**config.mk**
```make
export PLATFORM = ihp-sg13g2
export DESIGN_NAME = store_buffer
export DESIGN_NICKNAME = d
export VERILOG_FILES = /design/src/rtl/store_buffer.sv
export SDC_FILE = /design/constraint.sdc
export NUM_CORES = 1
export LEC_CHECK = 0
export BUFFER_PORTS_ARGS = -buffer_cell sg13g2_buf_2
export CAP_MARGIN = 5
export CORE_MARGIN = 20
export CORE_UTILIZATION = 61
export CTS_CLUSTER_SIZE = 4
export DETAILED_ROUTE_END_ITERATION = 8
export HOLD_SLACK_MARGIN = 0.06
export PLACE_DENSITY = 0.83
export SETUP_SLACK_MARGIN = 0.4
export SLEW_MARGIN = 0
export SYNTH_ARGS = -nofsm -noshare
export SYNTH_HDL_FRONTEND = slang
export SYNTH_SLANG_ARGS = --single-unit
```
**constraint.sdc**
```tcl
create_clock -name clk_i -period 2.7 [get_ports clk_i]
set_input_delay 0.54 -clock clk_i [delete_from_list [all_inputs] [get_ports clk_i]]
set_output_delay 0.54 -clock clk_i [all_outputs]
set_load 0.01 [all_outputs]
```
**src/rtl/store_buffer.sv**
```systemverilog
// Circular store buffer: queues core stores, drains them to data memory when the port is idle,
// and forwards the youngest matching buffered store to loads.
module store_buffer #(
  parameter int unsigned DEPTH = 4
) (
  input  logic                     clk_i,
  input  logic                     reset_i,
  input  logic                     st_valid_i,
  output logic                     st_ready_o,
  input  logic [31:0]              st_addr_i,
  input  logic [31:0]              st_data_i,
  input  logic                     ld_req_i,
  input  logic [31:0]              ld_addr_i,
  output logic                     ld_hit_o,
  output logic [31:0]              ld_data_o,
  input  logic                     mem_busy_i,
  output logic                     mem_write_o,
  output logic [31:0]              mem_addr_o,
  output logic [31:0]              mem_wdata_o,
  output logic [$clog2(DEPTH):0]   count_o,
  output logic                     empty_o,
  output logic                     full_o
);

  localparam int unsigned AW = $clog2(DEPTH);
  localparam int unsigned CW = AW + 1;

  logic [31:0]   addr_mem [DEPTH];
  logic [31:0]   data_mem [DEPTH];
  logic [AW-1:0] wr_ptr_q, rd_ptr_q;
  logic [CW-1:0] count_q, count_d;
  logic          push, pop;

  assign empty_o     = (count_q == '0);
  assign full_o      = (count_q == CW'(DEPTH));
  assign count_o     = count_q;
  assign st_ready_o  = !full_o;
  assign push        = st_valid_i && !full_o;
  assign pop         = !empty_o && !mem_busy_i;
  assign mem_write_o = pop;
  assign mem_addr_o  = empty_o ? 32'h0 : addr_mem[rd_ptr_q];
  assign mem_wdata_o = empty_o ? 32'h0 : data_mem[rd_ptr_q];

  always_comb begin
    count_d = count_q;
    unique case ({push, pop})
      2'b10:   count_d = count_q + CW'(1);
      2'b01:   count_d = count_q - CW'(1);
      default: count_d = count_q;
    endcase
  end

  always_ff @(posedge clk_i or negedge reset_i) begin
    if (!reset_i) begin
      wr_ptr_q <= '0;
      rd_ptr_q <= '0;
      count_q  <= '0;
    end else begin
      if (push) wr_ptr_q <= wr_ptr_q + AW'(1);
      if (pop)  rd_ptr_q <= rd_ptr_q + AW'(1);
      count_q <= count_d;
    end
  end

  // Entry storage is qualified by the pointers, so it needs no reset.
  always_ff @(posedge clk_i) begin
    if (push) begin
      addr_mem[wr_ptr_q] <= st_addr_i;
      data_mem[wr_ptr_q] <= st_data_i;
    end
  end

  // Walk from oldest to youngest so the last match wins; only occupied slots are eligible.
  always_comb begin
    ld_hit_o  = 1'b0;
    ld_data_o = 32'h0;
    for (int unsigned k = 0; k < DEPTH; k++) begin
      if (ld_req_i && (CW'(k) < count_q) && (addr_mem[rd_ptr_q + AW'(k)] == ld_addr_i)) begin
        ld_hit_o  = 1'b1;
        ld_data_o = data_mem[rd_ptr_q + AW'(k)];
      end
    end
  end

endmodule

```
==> metrics.txt, run 1 <==
status=finished, violations left; critical path data required time=2.16 ns; Slew headroom=0.716; Setup Viol. Count Final=33; port bufs=204; Worst Clk Skew=0.0124 ns; average vias per placed instance=7.95; Yosys reg bits=263; fillers=1,529; synth cell count leaders=mux2_1 (520), dfrbpq_1 (263), a21oi_1 (127); Core Footprint=57,700 µm²; Total Routing Usage GR=0.180; failing checks=max-fanout violations, negative setup slack; vias post-DR=23.3k; DRT iter0 DRCs=2,936; Max-Cap Viols=0; Critical Path Start=rd_ptr_q[1]; pins over their fanout limit=1; hold buffers post-CTS=0; final worst setup slack=-0.915 ns; clock sink count=263; clk buf depth=3; PD cells=667 nW/µm²; critical path type=flip-flop to output port; Metal2 Resource Use GR=0.451; Worst Hold Class=flip-flop to flip-flop; Initial Util=0.624; placed cells=2,777; antenna-violating nets left=0; Metal4 usage=0.0471; H-tree depth=4; CTS buffer count=83; Rows=63; clock latency at the later pin of the worst-skew pair=0.42 ns; fin crit share=1.34; measured slew at the worst slew-check pin=0.712 ns; Area after DPL=42,200 µm²; WL/cell=43.9 µm; Area contributors post-synth=dfrbpq_1 (36%), mux2_1 (26%), xnor2_1 (3.4%); overall power=33,100 µW; Hold Vio Cnt, Final=0; Finished Layout Cells=2,928; fmax=0.277 GHz; post-layout util=0.861; Setup crit start kind=flip-flop; Well Taps=0; Layout Nets=3,013; first-pass GRT wire length=165 mm; Metal3 usage=0.244; synth-to-layout area growth=38.0%; Die Footprint=80,100 µm²; crit path capture type=output port; Top Usage Layer GRT=Metal2; largest net degree at the start of global routing=17; FF-to-FF setup slack=0.54 ns; Finished Cell Area=49,700 µm²; DR pass1 iterations=7; Max FO, Critical Path=8; dpl hpwl=75.4 mm; Antenna Cells=0; cell with the most instances after synthesis=mux2_1; worst reg2reg path depth=9; clk root buf=buf_8; Yosys warning total=1; synthesized area=36,000 µm²; register area share after synthesis=0.358; terminus of the critical flop-to-flop path=data_mem[2][23]; Routed Wire Length=129 mm; # IOs=205; number of antenna violations at the first check in global routing=0; Hold Slack=0.331 ns; Die Width=283 µm; Synth Area per Inst=17.3 µm²; post-route DRC violation count=0; Peak VDD IR=25,000 µV; GR Overflow Total=0; reg2reg start=count_o[1]; end of the critical path=ld_data_o[15]; fin. max-slew vios=0; number of global-route vias before repair=20.6k; clk slew on worst S/H paths=0.02 ns; share of the synthesized area in the top cell type=0.358; fin crit period=3.61 ns; Cell variety after synth=33; Chip Height=283 µm; CTS tree=done; Critical Path AT=3.07 ns; layout cell share with drive strength beyond 1=0.227; leading area contributor after synthesis=dfrbpq_1; leak pwr=1.10 µW; ys flop type=dfrbpq_1; cell count after synthesis=2,086; unrepaired setup endpoints after global routing=true; gp weighted congestion=0.674
how the worst min path moves through the flow:
stage,from,end,slack [ns],cells after the start
finish,addr_mem[2][8],addr_mem[2][8],0.33,1
global route,st_addr_i[26],addr_mem[3][26],0.32,2
CTS,st_addr_i[1],addr_mem[0][1],0.30,2
detailed placement,data_mem[1][23],data_mem[1][23],0.32,1
global placement,wr_ptr_q[1],wr_ptr_q[1],0.30,1
floorplan,data_mem[1][0],data_mem[1][0],0.31,1
layer usage:
metal   routed length (µm)  part of all wire
Metal4               23500              0.18
Metal3               47200              0.37
Metal5                1840             0.014
Metal2               56000              0.44
layout make-up:
type                    instances  area, µm²  share of cell area
inverters                      39        234             0.00471
multi-input cells            1564      21100               0.425
flip-flops and latches        263      12900               0.259
tie cells                     256       1860              0.0374
clock buffers                 100       4400              0.0885
clock inverters                 1       5.44            0.000110
repair buffers                705       9180               0.185
registers in the layout, indices dropped and copies added, names as in the netlist:
register and count:
addr_mem 128, data_mem 128, count_o 3, rd_ptr_q 2, wr_ptr_q 2
what timing repair did:
item,in CTS,in global routing
pin swaps,62,76
resized for setup,202,161
setup buffers,30,20
setup endpoints to repair,74,81
per-stage QoR:
step	setup slack [ns]	setup TNS, ns
after detailed placement	-0.386	-10.65
after global routing	-0.989	-30.15
final	-0.915	-27.82
after floorplan	0.369	0
after CTS	-0.652	-19.99
after global placement	-0.346	-9.42
placed cells by master, fill, tap and decap left out, types with 47 or more instances in the layout:
cell type / instances
buf_8: 80
a22oi_1: 52
buf_1: 262
xnor2_1: 85
and2_1: 47
nand3b_1: 66
nor2_1: 80
a221oi_1: 52
a21oi_1: 98
nor3_1: 74
o21ai_1: 94
tiehi: 256
buf_16: 149
dfrbpq_1: 261
buf_2: 281
nor2b_1: 72
mux2_1: 490
nand3_1: 104
power breakdown:
| part | switching (µW) | internal [µW] |
|---|---|---|
| clock | 1980 | 5180 |
| combinational | 8210 | 8280 |
| sequential | 1480 | 8020 |
| total | 11700 | 21500 |
worst max-delay path: stages (launching register included):
cell,delay [ns]
dfrbpq_2,0.27
buf_8,0.13
buf_16,0.08
buf_1,0.08
buf_2,0.09
buf_1,0.12
mux2_1,0.20
a22oi_1,0.16
buf_1,0.11
nand2_1,0.09
nor4_2,0.15
a21o_1,0.14
nand4_1,0.19
buf_4,0.18
buf_8,0.10
nor4_1,0.24
o21ai_1,0.15
nand3b_1,0.08
buf_2,0.09
logic make-up (layout without fill, tap and decap cells):
group                     Yosys count  after routing  synth area share
DFF                               263            263             0.358
AOI/OAI and AO/OA                 328            328            0.0933
other                               1            256          0.000202
and+or+nand+nor                   595            595             0.155
xor gates and xnor gates           99             99            0.0399
buffers and inverters             258            845            0.0686
muxes                             542            542             0.285
Power figures use the tool's default switching activity.
==> run 2: changes to the inputs <==
--- a/config.mk
+++ b/config.mk
@@ -7,6 +7,7 @@
 export LEC_CHECK = 0
 export BUFFER_PORTS_ARGS = -buffer_cell sg13g2_buf_2
 export CAP_MARGIN = 5
+export CORE_ASPECT_RATIO = 0.9
 export CORE_MARGIN = 20
 export CORE_UTILIZATION = 61
 export CTS_CLUSTER_SIZE = 4
==> run 2 against run 1 <==
Against the previous run: the run still ends with max-fanout violations, negative setup slack unresolved; sequential power fell by 0.5%; sequential share of layout area rose by 0.17 points; via count fell by 5.9%; clock power fell by 1%; maximum frequency rose by 2.1%; wire length fell by 6.7%; first-iteration DRC count fell by 7.1%; final cell count fell by 1.6%; total power fell by 1.7%; global-route usage fell by 0.47 points; critical path type unchanged; highest routed layer unchanged.
==> metrics.txt, run 2 (synthesis results as in run 1) <==
status=finished, violations left (unchanged); failing checks=max-fanout violations, negative setup slack (unchanged); fillers=1,648 (was 1,529); hold buffers post-CTS=0 (unchanged); pre-CTS WS=-0.521 ns (was -0.386 ns); reg2reg start=count_o[1] (unchanged); Well Taps=0 (unchanged); DRT iter0 DRCs=2,729 (was 2,936); largest net degree at the start of global routing=17 (unchanged); DR pass1 iterations=8 (was 7); antenna-violating nets left=0 (unchanged); fmax=0.282 GHz (was 0.277 GHz); WL/cell=41.6 µm (was 43.9 µm); Worst Hold Class=flip-flop to flip-flop (unchanged); average vias per placed instance=7.60 (was 7.95); vias post-DR=21.9k (was 23.3k); PD cells=660 nW/µm² (was 667 nW/µm²); clk slew on worst S/H paths=0.02 ns (about the same); clk buf depth=3 (unchanged); synth-to-layout area growth=37.1% (was 38.0%); post-route DRC violation count=0 (unchanged); Setup Viol. Count Final=33 (unchanged); GR Overflow Total=0 (unchanged); gp weighted congestion=0.681 (was 0.674); Setup crit start kind=flip-flop (unchanged); fin crit period=3.54 ns (was 3.61 ns); most frequent cells in the layout=mux2_1 (492), buf_2 (269), dfrbpq_1 (258) (was mux2_1 (490), buf_2 (281), buf_1 (262)); port bufs=204 (unchanged); Worst Clk Skew=0.00891 ns (was 0.0124 ns); hold path start=data_mem[0][28] (was addr_mem[2][8]); Chip Height=271 µm (was 283 µm); Peak VDD IR=12,500 µV (was 25,000 µV); fin crit share=1.31 (was 1.34); dpl hpwl=75.1 mm (was 75.4 mm); # IOs=205 (unchanged); Initial Util=0.621 (was 0.624); Finished Cell Area=49,400 µm² (was 49,700 µm²); final worst setup slack=-0.840 ns (was -0.915 ns); Max FO, Critical Path=8 (unchanged); Hold Slack=0.328 ns (was 0.331 ns); Core Footprint=58,000 µm² (was 57,700 µm²); fin. max-slew vios=0 (unchanged); unrepaired setup endpoints after global routing=true (unchanged); leak pwr=1.12 µW (was 1.10 µW); critical path data required time=2.16 ns (about the same); Slew headroom=0.827 (was 0.716); CTS tree=done (unchanged); CTS buffer count=83 (unchanged); Area after DPL=42,000 µm² (was 42,200 µm²); layout cell share with drive strength beyond 1=0.231 (was 0.227); Total Routing Usage GR=0.175 (was 0.180); clk root buf=buf_8 (unchanged); clock latency at the later pin of the worst-skew pair=0.41 ns (was 0.42 ns); number of global-route vias before repair=20.0k (was 20.6k); commonest non-fill, non-tap cell in the layout=mux2_1 (unchanged); Critical Path AT=3.00 ns (was 3.07 ns); Routed Wire Length=120 mm (was 129 mm); clock sink count=263 (unchanged); Antenna Cells=0 (unchanged); H-tree depth=4 (unchanged); number of antenna violations at the first check in global routing=0 (unchanged); Max-Cap Viols=0 (unchanged); first-pass GRT wire length=161 mm (was 165 mm); Die Footprint=80,100 µm² (about the same); Die Width=296 µm (was 283 µm); critical path type=flip-flop to output port (unchanged); Layout Nets=2,966 (was 3,013); setup_tns=-24.47 ns (was -27.82 ns); pins over their fanout limit=1 (unchanged); Rows=60 (was 63); measured slew at the worst slew-check pin=0.433 ns (was 0.712 ns); overall power=32,600 µW (was 33,100 µW); Critical Path Start=rd_ptr_q[1] (unchanged); Hold Vio Cnt, Final=0 (unchanged); crit path capture type=output port (unchanged)
==> run 2: changes by cell type in the layout (fill, tap and decap cells not counted), sizes merged <==
cell	delta
buf	-47
==> run 2: repair_timing <==
| item | 4_1_cts | 5_1_grt |
|---|---|---|
| setup buffers | 19 | 32 |
| setup endpoints to repair | 85 | 75 |
| gates resized for setup | 240 | 118 |
| pin swaps | 73 | 58 |
==> run 2: routing by layer <==
layer / global-route usage / routed length [µm] / vias up
Metal3: 0.260 / 48000 / 2282
Metal4: 0.0296 / 17200 / 152
Metal1: - / - / 9129
Metal5: 0.00106 / 1330 / -
Metal2: 0.431 / 53400 / 10334
==> run 2: area by class of cell <==
type                       count  area [µm²]  area share
clock buffer                 100        4400      0.0891
clock inverter                 1        5.44    0.000110
inverter                      39         236     0.00478
multi-input combinational   1564       21200       0.429
sequential                   263       12900       0.261
tie                          256        1860      0.0376
timing repair buffer         658        8800       0.178
==> run 2: final timing paths <==
kind | depth (start not counted) | slack (ns) | end
max | 18 | -0.84 | ld_data_o[15]
min | 1 | 0.33 | data_mem[0][28]
max reg2reg | 7 | 0.53 | addr_mem[0][14]
min reg2reg | 1 | 0.33 | data_mem[0][28]
max in group asynchronous | 1 | 2.27 | count_o[2]
min in group asynchronous | 1 | 0.40 | rd_ptr_q[1]
==> run 2: per-stage QoR <==
step	utilization	instances
3_5_place_dp	0.724	2729
4_1_cts	0.831	2849
5_1_grt	0.851	2881
3_3_place_gp	0.724	2725
2_1_floorplan	-	2341
6_report	0.851	2881
==> run 2: where the power goes <==
part / switching (µW) / internal (µW) / total, µW
Clock: 1920 / 5180 / 7100
Combinational: 7900 / 8140 / 16000
Sequential: 1420 / 8020 / 9440
==> run 2: worst max-delay path: stages, from the launching register on <==
cell	delay, ns
dfrbpq_2	0.22
buf_8	0.11
buf_16	0.08
buf_16	0.07
buf_16	0.07
buf_1	0.08
mux2_1	0.18
xor2_1	0.18
nor3_2	0.16
a22oi_1	0.14
nor4_2	0.21
and4_2	0.28
buf_16	0.11
buf_16	0.08
buf_8	0.07
nor4_2	0.03
o21ai_1	0.17
nand3b_1	0.20
buf_2	0.14
==> run 3: changes to the inputs <==
--- a/config.mk
+++ b/config.mk
@@ -9,11 +9,11 @@
 export CAP_MARGIN = 5
 export CORE_ASPECT_RATIO = 0.9
 export CORE_MARGIN = 20
-export CORE_UTILIZATION = 61
+export CORE_UTILIZATION = 55
 export CTS_CLUSTER_SIZE = 4
 export DETAILED_ROUTE_END_ITERATION = 8
 export HOLD_SLACK_MARGIN = 0.06
-export PLACE_DENSITY = 0.83
+export PLACE_DENSITY = 0.79
 export SETUP_SLACK_MARGIN = 0.4
 export SLEW_MARGIN = 0
 export SYNTH_ARGS = -nofsm -noshare
==> constraint.sdc (replaced) <==
create_clock -name clk_i -period 3.25 [get_ports clk_i]
set_input_delay 0.65 -clock clk_i [delete_from_list [all_inputs] [get_ports clk_i]]
set_output_delay 0.65 -clock clk_i [all_outputs]
set_load 0.01 [all_outputs]
==> run 3 against run 2 <==
Against the previous run: the flow still finishes with violations (max-fanout violations, negative setup slack); setup slack gained 0.61 ns; total power shrank 24%; wire length shrank 20%; critical path type unchanged; critical endpoint is now ld_data_o[11].
==> metrics.txt, run 3 (synthesis results as in run 1) <==
status=finished, violations left (unchanged); failing checks=max-fanout violations, negative setup slack (unchanged); end of the critical path=ld_data_o[11] (was ld_data_o[15]); reg2reg start=count_o[1] (unchanged); hold buffers post-CTS=0 (unchanged); Reg power frac=0.311 (was 0.290); DR pass1 iterations=5 (was 8); clk buf depth=3 (unchanged); number of global-route vias before repair=18.5k (was 20.0k); clock sink count=263 (unchanged); average vias per placed instance=6.90 (was 7.60); GR Overflow Total=0 (unchanged); DRT iter0 DRCs=1,658 (was 2,729); Antenna Cells=0 (unchanged); Crit-path slowest cell=a221oi_1 (was and4_2); overall power=24,700 µW (was 32,600 µW); Slew headroom=0.823 (was 0.827); Critical Path Start=rd_ptr_q[1] (unchanged); fmax=0.287 GHz; largest net degree at the start of global routing=17 (unchanged); number of antenna violations at the first check in global routing=0 (unchanged); clk slew on worst S/H paths=0.02 ns (about the same); Critical Path AT=2.83 ns (was 3.00 ns); WL/cell=34.8 µm (was 41.6 µm); Stages on worst setup path=17 (was 18); Total Routing Usage GR=0.137 (was 0.175); measured slew at the worst slew-check pin=0.443 ns (was 0.433 ns); unrepaired setup endpoints after global routing=true (unchanged); worst reg2reg path depth=8 (was 7); CTS tree=done (unchanged); Layout Nets=2,847 (was 2,966); # IOs=205 (unchanged); Logic pwr share=0.456 (was 0.492); port bufs=204 (unchanged); Metal3 WL post-DR=42.2 mm (was 48.0 mm); Setup crit start kind=flip-flop (unchanged); Crit path buffers/inverters=8 (was 9); layout cell share with drive strength beyond 1=0.184 (was 0.231); Sw Ratio=0.325 (was 0.345); Max-Cap Viols=0 (unchanged); H-tree depth=4 (unchanged); Chip Height=283 µm (was 271 µm); CP peak stage delay=0.22 ns (was 0.28 ns); clock latency at the later pin of the worst-skew pair=0.41 ns (about the same); Core Footprint=64,100 µm² (was 58,000 µm²); Routed Wire Length=95.9 mm (was 120 mm); Well Taps=0 (unchanged); Die Width=310 µm (was 296 µm); antenna-violating nets left=0 (unchanged); PD cells=535 nW/µm² (was 660 nW/µm²); post-route DRC violation count=0 (unchanged); Hold Vio Cnt, Final=0 (unchanged); DRT Metal2 WL=45.0 mm (was 53.4 mm); fin crit period=3.48 ns; Top Family by Delay on Critical Path=simple AND/OR/NAND/NOR gates (unchanged); dpl hpwl=73.5 mm (was 75.1 mm); crit path cell chain=buf_8, buf_16, buf_1, mux2_1, or2_1, nand4_1, a221oi_1, and4_1, nand4_1, buf_4, buf_8, buf_16, buf_8, nand3_1, a22oi_1, nand3b_1, buf_2 (was buf_8, buf_16, buf_16, buf_16, buf_1, mux2_1, xor2_1, nor3_2, a22oi_1, nor4_2, and4_2, buf_16, buf_16, buf_8, nor4_2, o21ai_1, nand3b_1, buf_2); Max FO, Critical Path=7 (was 8); Die Footprint=87,600 µm² (was 80,100 µm²); crit path capture type=output port (unchanged); terminus of the critical flop-to-flop path=data_mem[0][4] (was addr_mem[0][14]); Worst Clk Skew=0.0111 ns (was 0.00891 ns); fillers=2,661 (was 1,648); post-layout util=0.721 (was 0.851); Top Metal Used=Metal5 (unchanged); most frequent cells in the layout=mux2_1 (510), buf_2 (271), dfrbpq_1 (261) (was mux2_1 (492), buf_2 (269), dfrbpq_1 (258)); Metal4 WL post-DR=8.06 mm (was 17.2 mm); Int Power=16,700 µW (was 21,300 µW); cell count of the worst hold path=1 (unchanged); critical path type=flip-flop to output port (unchanged); critical path data required time=2.60 ns (was 2.16 ns); first-pass GRT wire length=140 mm (was 161 mm); power share of the clock group=0.234 (was 0.218); gp weighted congestion=0.632 (was 0.681); FF-to-FF setup slack=1.07 ns (was 0.53 ns); CTS buffer count=83 (unchanged); clk root buf=buf_8 (unchanged); commonest non-fill, non-tap cell in the layout=mux2_1 (unchanged); Switching Power=8040 µW (was 11,200 µW); leak pwr=1.55 µW (was 1.12 µW); Rows=63 (was 60); pre-CTS WS=-0.00711 ns (was -0.521 ns); pins over their fanout limit=1 (unchanged); Peak VDD IR=12,600 µV (was 12,500 µV); Worst Hold Class=flip-flop to flip-flop (unchanged); fin. max-slew vios=0 (unchanged); Initial Util=0.562 (was 0.621); fin crit share=1.07; final worst setup slack=-0.233 ns (was -0.840 ns); vias post-DR=19.0k (was 21.9k); synth-to-layout area growth=28.4% (was 37.1%); CP dominant cell by count=buf_8 (was buf_16); Setup Viol. Count Final=32 (was 33)
==> run 3: cell types whose count changed in the layout (fill, tap and decap cells not counted), sizes merged <==
cell | before | now
buf | 758 | 636
==> run 3: worst min-delay path by stage <==
stage	slack, ns	endpoint	from
finish	0.32	wr_ptr_q[1]	wr_ptr_q[1]
global route	0.33	data_mem[1][24]	data_mem[1][24]
CTS	0.32	wr_ptr_q[1]	wr_ptr_q[1]
detailed placement	0.31	wr_ptr_q[1]	wr_ptr_q[1]
global placement	0.30	wr_ptr_q[1]	wr_ptr_q[1]
floorplan	0.31	data_mem[1][0]	data_mem[1][0]
==> run 3: power groups by stage <==
stage	Combinational [µW]	Sequential, µW	Clock [µW]
after floorplan	7640	7190	0
after global placement	10200	7530	0
after detailed placement	10400	7650	0
after CTS	10800	7650	5780
after global routing	11900	7840	5950
final	11300	7680	5780
==> run 3: area by class of cell <==
type | count | area [µm²] | area share
repair buffers | 539 | 6070 | 0.131
tie cells | 256 | 1860 | 0.0402
clock inverters | 1 | 5.44 | 0.000118
clock buffers | 97 | 4380 | 0.0947
multi-input cells | 1564 | 20800 | 0.450
inverters | 39 | 218 | 0.00471
flip-flops and latches | 263 | 12900 | 0.279
==> run 3: metal layers <==
| metal | up-vias | global-route usage |
|---|---|---|
| Metal2 | 8818 | 0.329 |
| Metal5 | - | 0.000387 |
| Metal3 | 1245 | 0.220 |
| Metal1 | 8871 | - |
| Metal4 | 94 | 0.0101 |
==> run 3: what timing repair did <==
item / 4_1_cts / 5_1_grt
setup buffers: 18 / 16
setup endpoints to repair: 56 / 45
gates resized for setup: 109 / 65
pin swaps: 43 / 42
==> run 3: per-stage QoR <==
| stage | hold WS (ns) | area (µm²) | setup TNS, ns | cells |
|---|---|---|---|---|
| final | 0.322 | 46200 | -5.91 | 2759 |
| after global routing | 0.334 | 46200 | -10.01 | 2759 |
| after CTS | 0.316 | 45700 | -4.46 | 2743 |
| after detailed placement | 0.310 | 40500 | -0.00711 | 2627 |
| after global placement | 0.302 | 40500 | -0.00677 | 2627 |
| after floorplan | 0.307 | 37900 | 0 | 2341 |
